$ cat src/rtl/filter_pkg.sv
// Shared types and width helpers for the moving-average filter.
// Holds the FSM state encoding and the window-depth legality check.
package filter_pkg;

    typedef enum logic [1:0] {
        IDLE,
        ACCUM,
        EMIT
    } filterState_e;

    localparam int MinDepth = 2;
    localparam int MaxDepth = 256;

    function automatic bit depthIsLegal(input int depth);
        return (depth >= MinDepth) && (depth <= MaxDepth)
            && ((depth & (depth - 1)) == 0);
    endfunction

    function automatic int idxWidth(input int n);
        return (n > 1) ? $clog2(n) : 1;
    endfunction

    function automatic int ptrWidth(input int depth);
        return $clog2(depth);
    endfunction

    function automatic int sumWidth(input int dataWidth, input int depth);
        return dataWidth + ptrWidth(depth);
    endfunction

endpackage

$ cat src/rtl/moving_average_history.sv
// Per-channel circular sample history, one read and one write port.
// Reads are combinational, so a same-cycle write still returns the old entry.
module moving_average_history #(
    parameter int NumChannels = 3,
    parameter int DataWidth   = 10,
    parameter int Depth       = 64,
    parameter int ChanWidth   = 2,
    parameter int PtrWidth    = 6
) (
    input  logic                 Clock,
    input  logic                 WrEn,
    input  logic [ChanWidth-1:0] WrChan,
    input  logic [PtrWidth-1:0]  WrPtr,
    input  logic [DataWidth-1:0] WrData,
    input  logic [ChanWidth-1:0] RdChan,
    input  logic [PtrWidth-1:0]  RdPtr,
    output logic [DataWidth-1:0] RdData
);

    logic [DataWidth-1:0] mem [NumChannels][Depth];

    always_ff @(posedge Clock) begin
        if (WrEn) begin
            mem[WrChan][WrPtr] <= WrData;
        end
    end

    assign RdData = mem[RdChan][RdPtr];

endmodule

$ cat src/rtl/moving_average_filter.sv
// Multi-channel boxcar filter: running sum per channel over a circular
// history, channels time-multiplexed through one adder.
module moving_average_filter
    import filter_pkg::*;
#(
    parameter int NumChannels = 3,
    parameter int DataWidth   = 10,
    parameter int Depth       = 64,
    parameter bit IsSigned    = 1'b1
) (
    input  logic                             Clock,
    input  logic                             Reset_n,
    input  logic                             InValid,
    output logic                             InReady,
    input  logic [NumChannels*DataWidth-1:0] InData,
    input  logic                             Flush,
    input  logic                             Bypass,
    output logic                             OutValid,
    output logic [NumChannels*DataWidth-1:0] OutData,
    output logic                             Primed,
    output logic                             Overrun
);

    localparam int PtrWidth  = ptrWidth(Depth);
    localparam int ChanWidth = idxWidth(NumChannels);
    localparam int SumWidth  = sumWidth(DataWidth, Depth);
    localparam int FillWidth = PtrWidth + 1;
    localparam int BusWidth  = NumChannels * DataWidth;

    if (!depthIsLegal(Depth)) begin : gBadDepth
        $error("moving_average_filter: Depth must be a power of two in 2..256");
    end

    filterState_e stateQ, stateD;

    logic [ChanWidth-1:0] chanQ;
    logic [PtrWidth-1:0]  ptrQ;
    logic [FillWidth-1:0] fillQ;
    logic [BusWidth-1:0]  inDataQ;
    logic [BusWidth-1:0]  outDataQ;
    logic [BusWidth-1:0]  emitData;
    logic                 bypassQ;
    logic                 outValidQ;
    logic                 overrunQ;

    logic [SumWidth-1:0]  sumQ [NumChannels];
    logic [DataWidth-1:0] inSample [NumChannels];

    logic                 accept;
    logic                 windowFull;
    logic                 lastChan;
    logic                 histWrEn;
    logic [DataWidth-1:0] newSample;
    logic [DataWidth-1:0] oldSample;
    logic [DataWidth-1:0] histRd;
    logic [SumWidth-1:0]  newExt;
    logic [SumWidth-1:0]  oldExt;
    logic [SumWidth-1:0]  sumNext;

    for (genvar c = 0; c < NumChannels; c++) begin : gSplit
        assign inSample[c] = inDataQ[c*DataWidth +: DataWidth];
    end

    assign InReady    = (stateQ == IDLE);
    assign accept     = InValid && InReady && !Flush;
    assign windowFull = (fillQ == FillWidth'(Depth));
    assign lastChan   = (chanQ == ChanWidth'(NumChannels - 1));
    assign histWrEn   = (stateQ == ACCUM) && !Flush;
    assign newSample  = inSample[chanQ];

    assign OutValid = outValidQ;
    assign OutData  = outDataQ;
    assign Primed   = windowFull;
    assign Overrun  = overrunQ;

    moving_average_history #(
        .NumChannels(NumChannels),
        .DataWidth  (DataWidth),
        .Depth      (Depth),
        .ChanWidth  (ChanWidth),
        .PtrWidth   (PtrWidth)
    ) uHistory (
        .Clock (Clock),
        .WrEn  (histWrEn),
        .WrChan(chanQ),
        .WrPtr (ptrQ),
        .WrData(newSample),
        .RdChan(chanQ),
        .RdPtr (ptrQ),
        .RdData(histRd)
    );

    // Slots not yet written since reset/flush count as zero.
    always_comb begin
        oldSample = windowFull ? histRd : '0;
        if (IsSigned) begin
            newExt = {{PtrWidth{newSample[DataWidth-1]}}, newSample};
            oldExt = {{PtrWidth{oldSample[DataWidth-1]}}, oldSample};
        end else begin
            newExt = {{PtrWidth{1'b0}}, newSample};
            oldExt = {{PtrWidth{1'b0}}, oldSample};
        end
        sumNext = sumQ[chanQ] + newExt - oldExt;
    end

    // Dropping the low bits of a two's-complement sum floors toward -inf.
    always_comb begin
        emitData = '0;
        for (int c = 0; c < NumChannels; c++) begin
            if (bypassQ) begin
                emitData[c*DataWidth +: DataWidth] = inSample[c];
            end else begin
                emitData[c*DataWidth +: DataWidth] = sumQ[c][SumWidth-1:PtrWidth];
            end
        end
    end

    always_ff @(posedge Clock or negedge Reset_n) begin
        if (!Reset_n) begin
            stateQ <= IDLE;
        end else begin
            stateQ <= stateD;
        end
    end

    always_comb begin
        stateD = stateQ;
        unique case (stateQ)
            IDLE: begin
                if (accept) begin
                    stateD = ACCUM;
                end
            end
            ACCUM: begin
                if (lastChan) begin
                    stateD = EMIT;
                end
            end
            EMIT: begin
                stateD = IDLE;
            end
            default: begin
                stateD = IDLE;
            end
        endcase
        if (Flush) begin
            stateD = IDLE;
        end
    end

    always_ff @(posedge Clock or negedge Reset_n) begin
        if (!Reset_n) begin
            chanQ   <= '0;
            inDataQ <= '0;
            bypassQ <= 1'b0;
        end else if (Flush) begin
            chanQ <= '0;
        end else if (accept) begin
            chanQ   <= '0;
            inDataQ <= InData;
            bypassQ <= Bypass;
        end else if (stateQ == ACCUM) begin
            chanQ <= lastChan ? '0 : chanQ + 1'b1;
        end
    end

    always_ff @(posedge Clock or negedge Reset_n) begin
        if (!Reset_n) begin
            for (int c = 0; c < NumChannels; c++) begin
                sumQ[c] <= '0;
            end
        end else if (Flush) begin
            for (int c = 0; c < NumChannels; c++) begin
                sumQ[c] <= '0;
            end
        end else if (stateQ == ACCUM) begin
            for (int c = 0; c < NumChannels; c++) begin
                if (chanQ == ChanWidth'(c)) begin
                    sumQ[c] <= sumNext;
                end
            end
        end
    end

    always_ff @(posedge Clock or negedge Reset_n) begin
        if (!Reset_n) begin
            ptrQ      <= '0;
            fillQ     <= '0;
            outValidQ <= 1'b0;
            outDataQ  <= '0;
            overrunQ  <= 1'b0;
        end else if (Flush) begin
            ptrQ      <= '0;
            fillQ     <= '0;
            outValidQ <= 1'b0;
            outDataQ  <= '0;
            overrunQ  <= 1'b0;
        end else begin
            outValidQ <= (stateQ == EMIT);
            if (InValid && !InReady) begin
                overrunQ <= 1'b1;
            end
            if (stateQ == EMIT) begin
                ptrQ     <= ptrQ + 1'b1;
                outDataQ <= emitData;
                if (!windowFull) begin
                    fillQ <= fillQ + 1'b1;
                end
            end
        end
    end

endmodule

$ cat config.mk
export PLATFORM = ihp-sg13g2
export DESIGN_NAME = moving_average_filter
export DESIGN_NICKNAME = d
export VERILOG_FILES = /design/src/rtl/filter_pkg.sv /design/src/rtl/moving_average_history.sv /design/src/rtl/moving_average_filter.sv
export SDC_FILE = /design/constraint.sdc
export NUM_CORES = 2
export LEC_CHECK = 0
export ABC_CLOCK_PERIOD_IN_PS = 10400
export BUFFER_PORTS_ARGS = -buffer_cell sg13g2_buf_2
export CAP_MARGIN = 20
export CORE_MARGIN = 18
export CORE_UTILIZATION = 60
export CTS_CLUSTER_DIAMETER = 30
export DETAILED_ROUTE_END_ITERATION = 10
export PLACE_DENSITY_LB_ADDON = 0.25
export RECOVER_POWER = 25
export SYNTH_ARGS = -nofsm -noshare
export SYNTH_HDL_FRONTEND = slang
export SYNTH_HIERARCHICAL = 1
export SYNTH_SLANG_ARGS = --single-unit
$ cat constraint.sdc
create_clock -name Clock -period 10.4 [get_ports Clock]
set_input_delay 2.08 -clock Clock [delete_from_list [all_inputs] [get_ports Clock]]
set_output_delay 2.08 -clock Clock [all_outputs]
set_load 0.01 [all_outputs]
# Word level (Yosys, flattened, before mapping)

Memory sizes are Yosys's and may differ from the RTL's.
Index checks and enable logic that the tools add are counted.

Bits in registers: 128
Memory bits (writable): 1920
Input bits: 35
Output and inout port bits: 34
Memories: 1

$add $sub $neg: 5
$lt $le $gt $ge: 3
Equality and inequality tests: 8
Multiplexer cells: 40
Bitwise operators: 3
Reduce and logical (&&, ||, !) cells: 22

Memories:

| memory       | depth | width | read ports | clocked after memory_dff | write ports | line                         | RTL |
|---|---|---|---|---|---|---|---|
| uHistory.mem | 3     | 640   | 1          | 0                        | 1           | moving_average_history.sv:20 | `logic [DataWidth-1:0] mem [NumChannels][Depth];` |

Operator list:

| cell                                                      | count |
|---|---|
| 2-to-1 mux 640 bit                                        | 1 |
| 2-to-1 mux 48 bit                                         | 2 |
| 2-to-1 mux 10 bit                                         | 9 |
| 2-to-1 mux 16 bit                                         | 5 |
| binary-select mux 10 bit (select 6 bit)                   | 1 |
| demux 10 bit (select 6 bit)                               | 1 |
| 2-to-1 mux 30 bit                                         | 2 |
| binary-select mux 16 bit (select 2 bit)                   | 1 |
| 2-to-1 mux 7 bit                                          | 3 |
| binary-select mux 10 bit (select 2 bit)                   | 1 |
| adder 16 bit                                              | 1 |
| subtractor 16 bit                                         | 1 |
| 2-to-1 mux 2 bit                                          | 7 |
| 2-to-1 mux 6 bit                                          | 2 |
| AND reduction 2 bit                                       | 6 |
| nonzero test 2 bit                                        | 6 |
| adder 7 x 1 -> 7 bit (second input constant)              | 1 |
| equality test 7 bit (second input constant)               | 1 |
| greater-or-equal comparator 7 bit (second input constant) | 1 |
| < comparator 7 x 1 -> 1 bit (second input constant)       | 1 |
| NOT 6 -> 7 bit                                            | 1 |
| adder 6 x 1 -> 6 bit (second input constant)              | 1 |
| logical AND 1 bit                                         | 5 |
| equality test 2 x 1 -> 1 bit (second input constant)      | 2 |
| other kinds (13)                                          | 19 |

# Depth between registers and ports, before layout

Word-level depth: 9
Gate-level depth with buffers: 28

# Modules after synthesis

The synthesis kept the hierarchy.

Modules (own cells, without submodules):

| module                 | times used | cells each | area an instance (µm²) | sequential area each (µm²) |
|---|---|---|---|---|
| moving_average_history | 1          | 6259       | 167252.9               | 94058.5 |
| moving_average_filter  | 1          | 922        | 14405.3                | 6270.6 |

# Worst setup path before layout

No wires, ideal clock.

Path kind: input to register
From: in Flush
To: mem uHistory/mem[1][320] (netlist name)
Setup time: 0.122 ns
Arrival time: 3.363 ns
Required time: 10.278 ns
Path slack: 6.915 ns
Cell stages on the path: 13
Path through: buf_1 inv_1 nand3_1 inv_1 nand2_1 buf_2 or2_1 buf_2 or2_1 buf_1 nor2_1 buf_4 mux2_1

Longest elaborated chain between the ends: 4

Ends and longest elaborated chain:

| item                                     | line                         | RTL |
|---|---|---|
| start: declaration                       | moving_average_filter.sv:16  | `input logic Flush,` |
| logical NOT 1 bit                        | moving_average_filter.sv:68  | `assign histWrEn = (stateQ == ACCUM) && !Flush;` |
| logical AND 1 bit                        | moving_average_filter.sv:68  |  |
| net histWrEn                             | moving_average_filter.sv:52  | `logic histWrEn;` |
| 2-to-1 mux 1 bit                         | moving_average_history.sv:23 | `if (WrEn) begin` |
| 2-to-1 mux 640 bit (not written as such) | moving_average_history.sv:24 | `mem[WrChan][WrPtr] <= WrData;` |
| end: declaration                         | moving_average_history.sv:20 |  |

The timed path passes the listed nets, and every way through them passes these cells.

# Worst setup path after layout

From: reg chanQ[0]
To: reg sumQ[31] (netlist name)

Longest elaborated chain between the ends: 9
Elaborated cells between the ends (all ways): 20
Classes of those cells: add/sub: 2; eq/ne: 1; mux: 13; bitwise: 1; reduce/logical: 2; memory: 1

Ends and longest elaborated chain:

| item                                                  | line                         | RTL |
|---|---|---|
| start: declaration                                    | moving_average_filter.sv:36  | `logic [ChanWidth-1:0] chanQ;` |
| start signal: assignment                              | moving_average_filter.sv:163 | `chanQ <= lastChan ? '0 : chanQ + 1'b1;` |
| memory read (3 x 640 bit)                             | -                            |  |
| binary-select mux 10 bit (select 6 bit)               | moving_average_history.sv:28 | `assign RdData = mem[RdChan][RdPtr];` |
| 2-to-1 mux 10 bit (not written as such) (2 in series) | moving_average_history.sv:28 |  |
| net histRd[2]                                         | moving_average_filter.sv:55  | `logic [DataWidth-1:0] histRd;` |
| 2-to-1 mux 10 bit                                     | moving_average_filter.sv:95  | `oldSample = windowFull ? histRd : '0;` |
| subtractor 16 bit                                     | moving_average_filter.sv:103 | `sumNext = sumQ[chanQ] + newExt - oldExt;` |
| 2-to-1 mux 16 bit                                     | moving_average_filter.sv:178 | `if (chanQ == ChanWidth'(c)) begin` |
| 2-to-1 mux 48 bit                                     | moving_average_filter.sv:176 | `end else if (stateQ == ACCUM) begin` |
| 2-to-1 mux 48 bit                                     | moving_average_filter.sv:172 | `end else if (Flush) begin` |
| end signal: indexed assignment                        | moving_average_filter.sv:179 | `sumQ[c] <= sumNext;` |
| end: declaration                                      | moving_average_filter.sv:46  | `logic [SumWidth-1:0] sumQ [NumChannels];` |

The timed path passes the listed nets, and every way through them passes these cells. The select of a mux whose other input is x is not followed.
A chain may end at the register's enable or synchronous reset.

==> results.ini <==
[status]
status = finished, violations left
violations = max-fanout violations

[routing]
drc = 0
ant_nets = 0
vias = 67910
detail_route.vias_per_cell = 6.482
routed_wl_um = 412000
wl_per_cell_um = 39.33
first_pass_iters = 5
first_iter_violations = 4637

[layout]
utilization = 0.7688
instances_no_fill = 10480
area_growth_pct = 27.49
antennaDiodeCount = 0
layout-drive-gt1-share = 0.09888
fill_cells = 10020
fin_nets = 10060

[clock_tree]
clock_sinks = 2048
cts_setup_buffers = 0
cts_hold_buf = 0
clkLatencyLatePin_ns = 0.49
clockRootBuffer = buf_16
cts_tree = built
cts_resized = 0
cts_made_buffers = 678
path_clk_slew_ns = 0.02
clk_path_buf_depth = 4
htree_levels = 7

[global_route]
grt_start_max_net_pins = 17
antenna_found_initial = 0
grt_first_pass_wirelength_um = 596500
grt_pass1_vias = 70510
grt_usage = 0.1502
grt_overflow_total = 0

[yosys]
yosysUniqueCellTypes = 42
yosysSeqAreaShare = 0.5523
synth.cell_area_um2 = 181700
syn_inst = 7181
synth.avg_cell_area_um2 = 25.30
ys_seq_elements = 2048
yosys_warnings = 4

[setup_path]
cp_common_cell = buf_1
cp.required_ns = 10.75
r2r_slack_ns = 3.79
worst_setup_path_end_kind = register
cp_max_fo = 8
path_class = reg -> reg
slowest_stage = a221oi_1
cp.arrival_ns = 6.96
startpoint_type = register
slowest_delay_ns = 0.61

[timing]
drv_fanout = 1
setup_tns_ns = 0
hold_viol = 0
fin_skew_ns = 0.02538
max_clock_freq_mhz = 151.3
rsz0062_at_grt = false
worst_pin_slew_ns = 1.107
holdWs_ns = 0.2983
drv_slew = 0
finalSetupViolCount = 0
max_slew_margin = 0.5584
period_minus_slack_ns = 6.609
post-route-period-util = 0.6355

[die]
chipWidth_um = 586.2
die_h_um = 586.2
ios = 69
tap_cells = 0
start_util = 0.6031
die_area_um2 = 343700
num_rows = 145
core_um2 = 301200

[power]
total_power_w = 0.02797
vdd_drop_max_v = 0.006464
power_density_nw_per_um2 = 120.8
leakage_nw = 6594

[flow_run]
cap_viol_max_count = 0

[place]
dp_hpwl_um = 292400
place_congestion = 0.5647
placed_cells = 9345
io_buffers = 68

[hold_path]
holdCritPathClass = reg -> reg

cells in the mapped netlist, drive strengths merged:
| cell | number | area [um2] |
|---|---|---|
| xnor2 | 32 | 464.5 |
| or3 | 6 | 76.20 |
| nand4 | 31 | 337.5 |
| mux4 | 399 | 15200 |
| mux2 | 2168 | 39340 |
| nor4 | 15 | 206.8 |
| inv | 37 | 221.4 |
| nand3b | 6 | 76.20 |
| o21ai | 243 | 2204 |
| buf | 784 | 10410 |
| tiehi | 1 | 7.258 |
| xor2 | 17 | 246.8 |
| or4 | 3 | 43.55 |
| or2 | 15 | 136.1 |
| nand3 | 132 | 1198 |
| a21o | 17 | 217.7 |
| dfrbpq | 2048 | 100300 |
| nand2b | 123 | 1116 |
| and2 | 38 | 344.7 |
| and4 | 9 | 132.5 |
| a221oi | 59 | 856.4 |
| a21oi | 216 | 1965 |
| nor2 | 251 | 1847 |
| nor2b | 70 | 649.6 |
| nor3 | 165 | 1519 |
| a22oi | 84 | 911.3 |
| and3 | 8 | 101.6 |
| nand2 | 204 | 1499 |
logic make-up (layout without fill, tap and decap cells):
| group | count (synthesis) | after routing | synth area share |
|---|---|---|---|
| AOI/OAI and AO/OA | 619 | 619 | 0.03388 |
| muxes | 2567 | 2567 | 0.3002 |
| xor gates and xnor gates | 49 | 49 | 0.003915 |
| other | 1 | 1920 | 0.00003995 |
| and+or+nand+nor | 1076 | 1076 | 0.05110 |
| buffers and inverters | 821 | 2198 | 0.05854 |
| DFF | 2048 | 2048 | 0.5523 |
where the power goes:
group	internal (W)	switching, W
clock	0.0115	0.00391
sequential	0.0108	0.0000498
combinational	0.000563	0.00116
total	0.0228	0.00512
path summary, 6_finish.rpt:
path                       cells after the start          to  startpoint
setup / recovery                              25    sumQ[31]    chanQ[0]
hold / removal                                 2     sumQ[3]     sumQ[3]
setup reg to reg                              25    sumQ[31]    chanQ[0]
hold reg to reg                                2     sumQ[3]     sumQ[3]
max in group asynchronous                      8     sumQ[5]     Reset_n
min in group asynchronous                      1  inDataQ[4]     Reset_n
state kept, by name (all words and copies together) (netlist names):
signal and count:
fillQ 7, Overrun 1, bypassQ 1, stateQ 2
OutData 30, OutValid 1, sumQ 48, chanQ 2
ptrQ 6, inDataQ 30, uHistory/mem 1920
cells in the final DEF (no fill, tap or decap), types with 15 or more instances in the layout:
master       n
a21o_1      16
a21oi_1    215
a221oi_1    59
a22oi_1     84
and2_1      38
buf_1      997
buf_16     787
buf_2       32
buf_8       57
dfrbpq_1  2048
inv_1      187
inv_2      118
inv_4       20
mux2_1    2168
mux4_1     399
nand2_1    200
nand2b_1   123
nand3_1    132
nand4_1     31
nor2_1     245
nor2b_1     68
nor3_1     162
o21ai_1    243
or2_1       15
tiehi     1920
xnor2_1     32
xor2_1      17
layer usage:
| metal | share of wire | wire length [um] | GRT usage |
|---|---|---|---|
| Metal2 | 0.51 | 209200 | 0.3648 |
| Metal3 | 0.43 | 178000 | 0.2357 |
| Metal4 | 0.056 | 22970 | 0.01159 |
| Metal5 | 0.0046 | 1881 | 0.001436 |
per-stage QoR:
stage          setup WS, ns  area [um2]
6_report              3.791      231600
5_1_grt               3.331      231600
4_1_cts               3.810      231700
3_5_place_dp          3.829      192800
3_3_place_gp          3.919      192800
2_1_floorplan         6.915      195600
critical path, delay by kind of cell, from the launching register on:
family                 cells  cell delay (ns)
AO/OA/AOI/OAI             10             2.55
XOR/XNOR                   2             0.27
buffers and inverters      6             2.01
flip-flops                 1             0.40
multiplexers               2             0.52
AND/OR/NAND/NOR            5             0.69
area by class of cell:
cell class                 instances  area, um2  area share
clock buffer                     844      37040      0.1599
clock inverter                   288       1876    0.008101
inverter                          37      215.9   0.0009323
multi-input combinational       4311      70680      0.3052
sequential                      2048     100300      0.4332
tie                             1920      13930     0.06017
timing repair buffer            1029       7526     0.03250
Power figures use the tool's default switching activity.
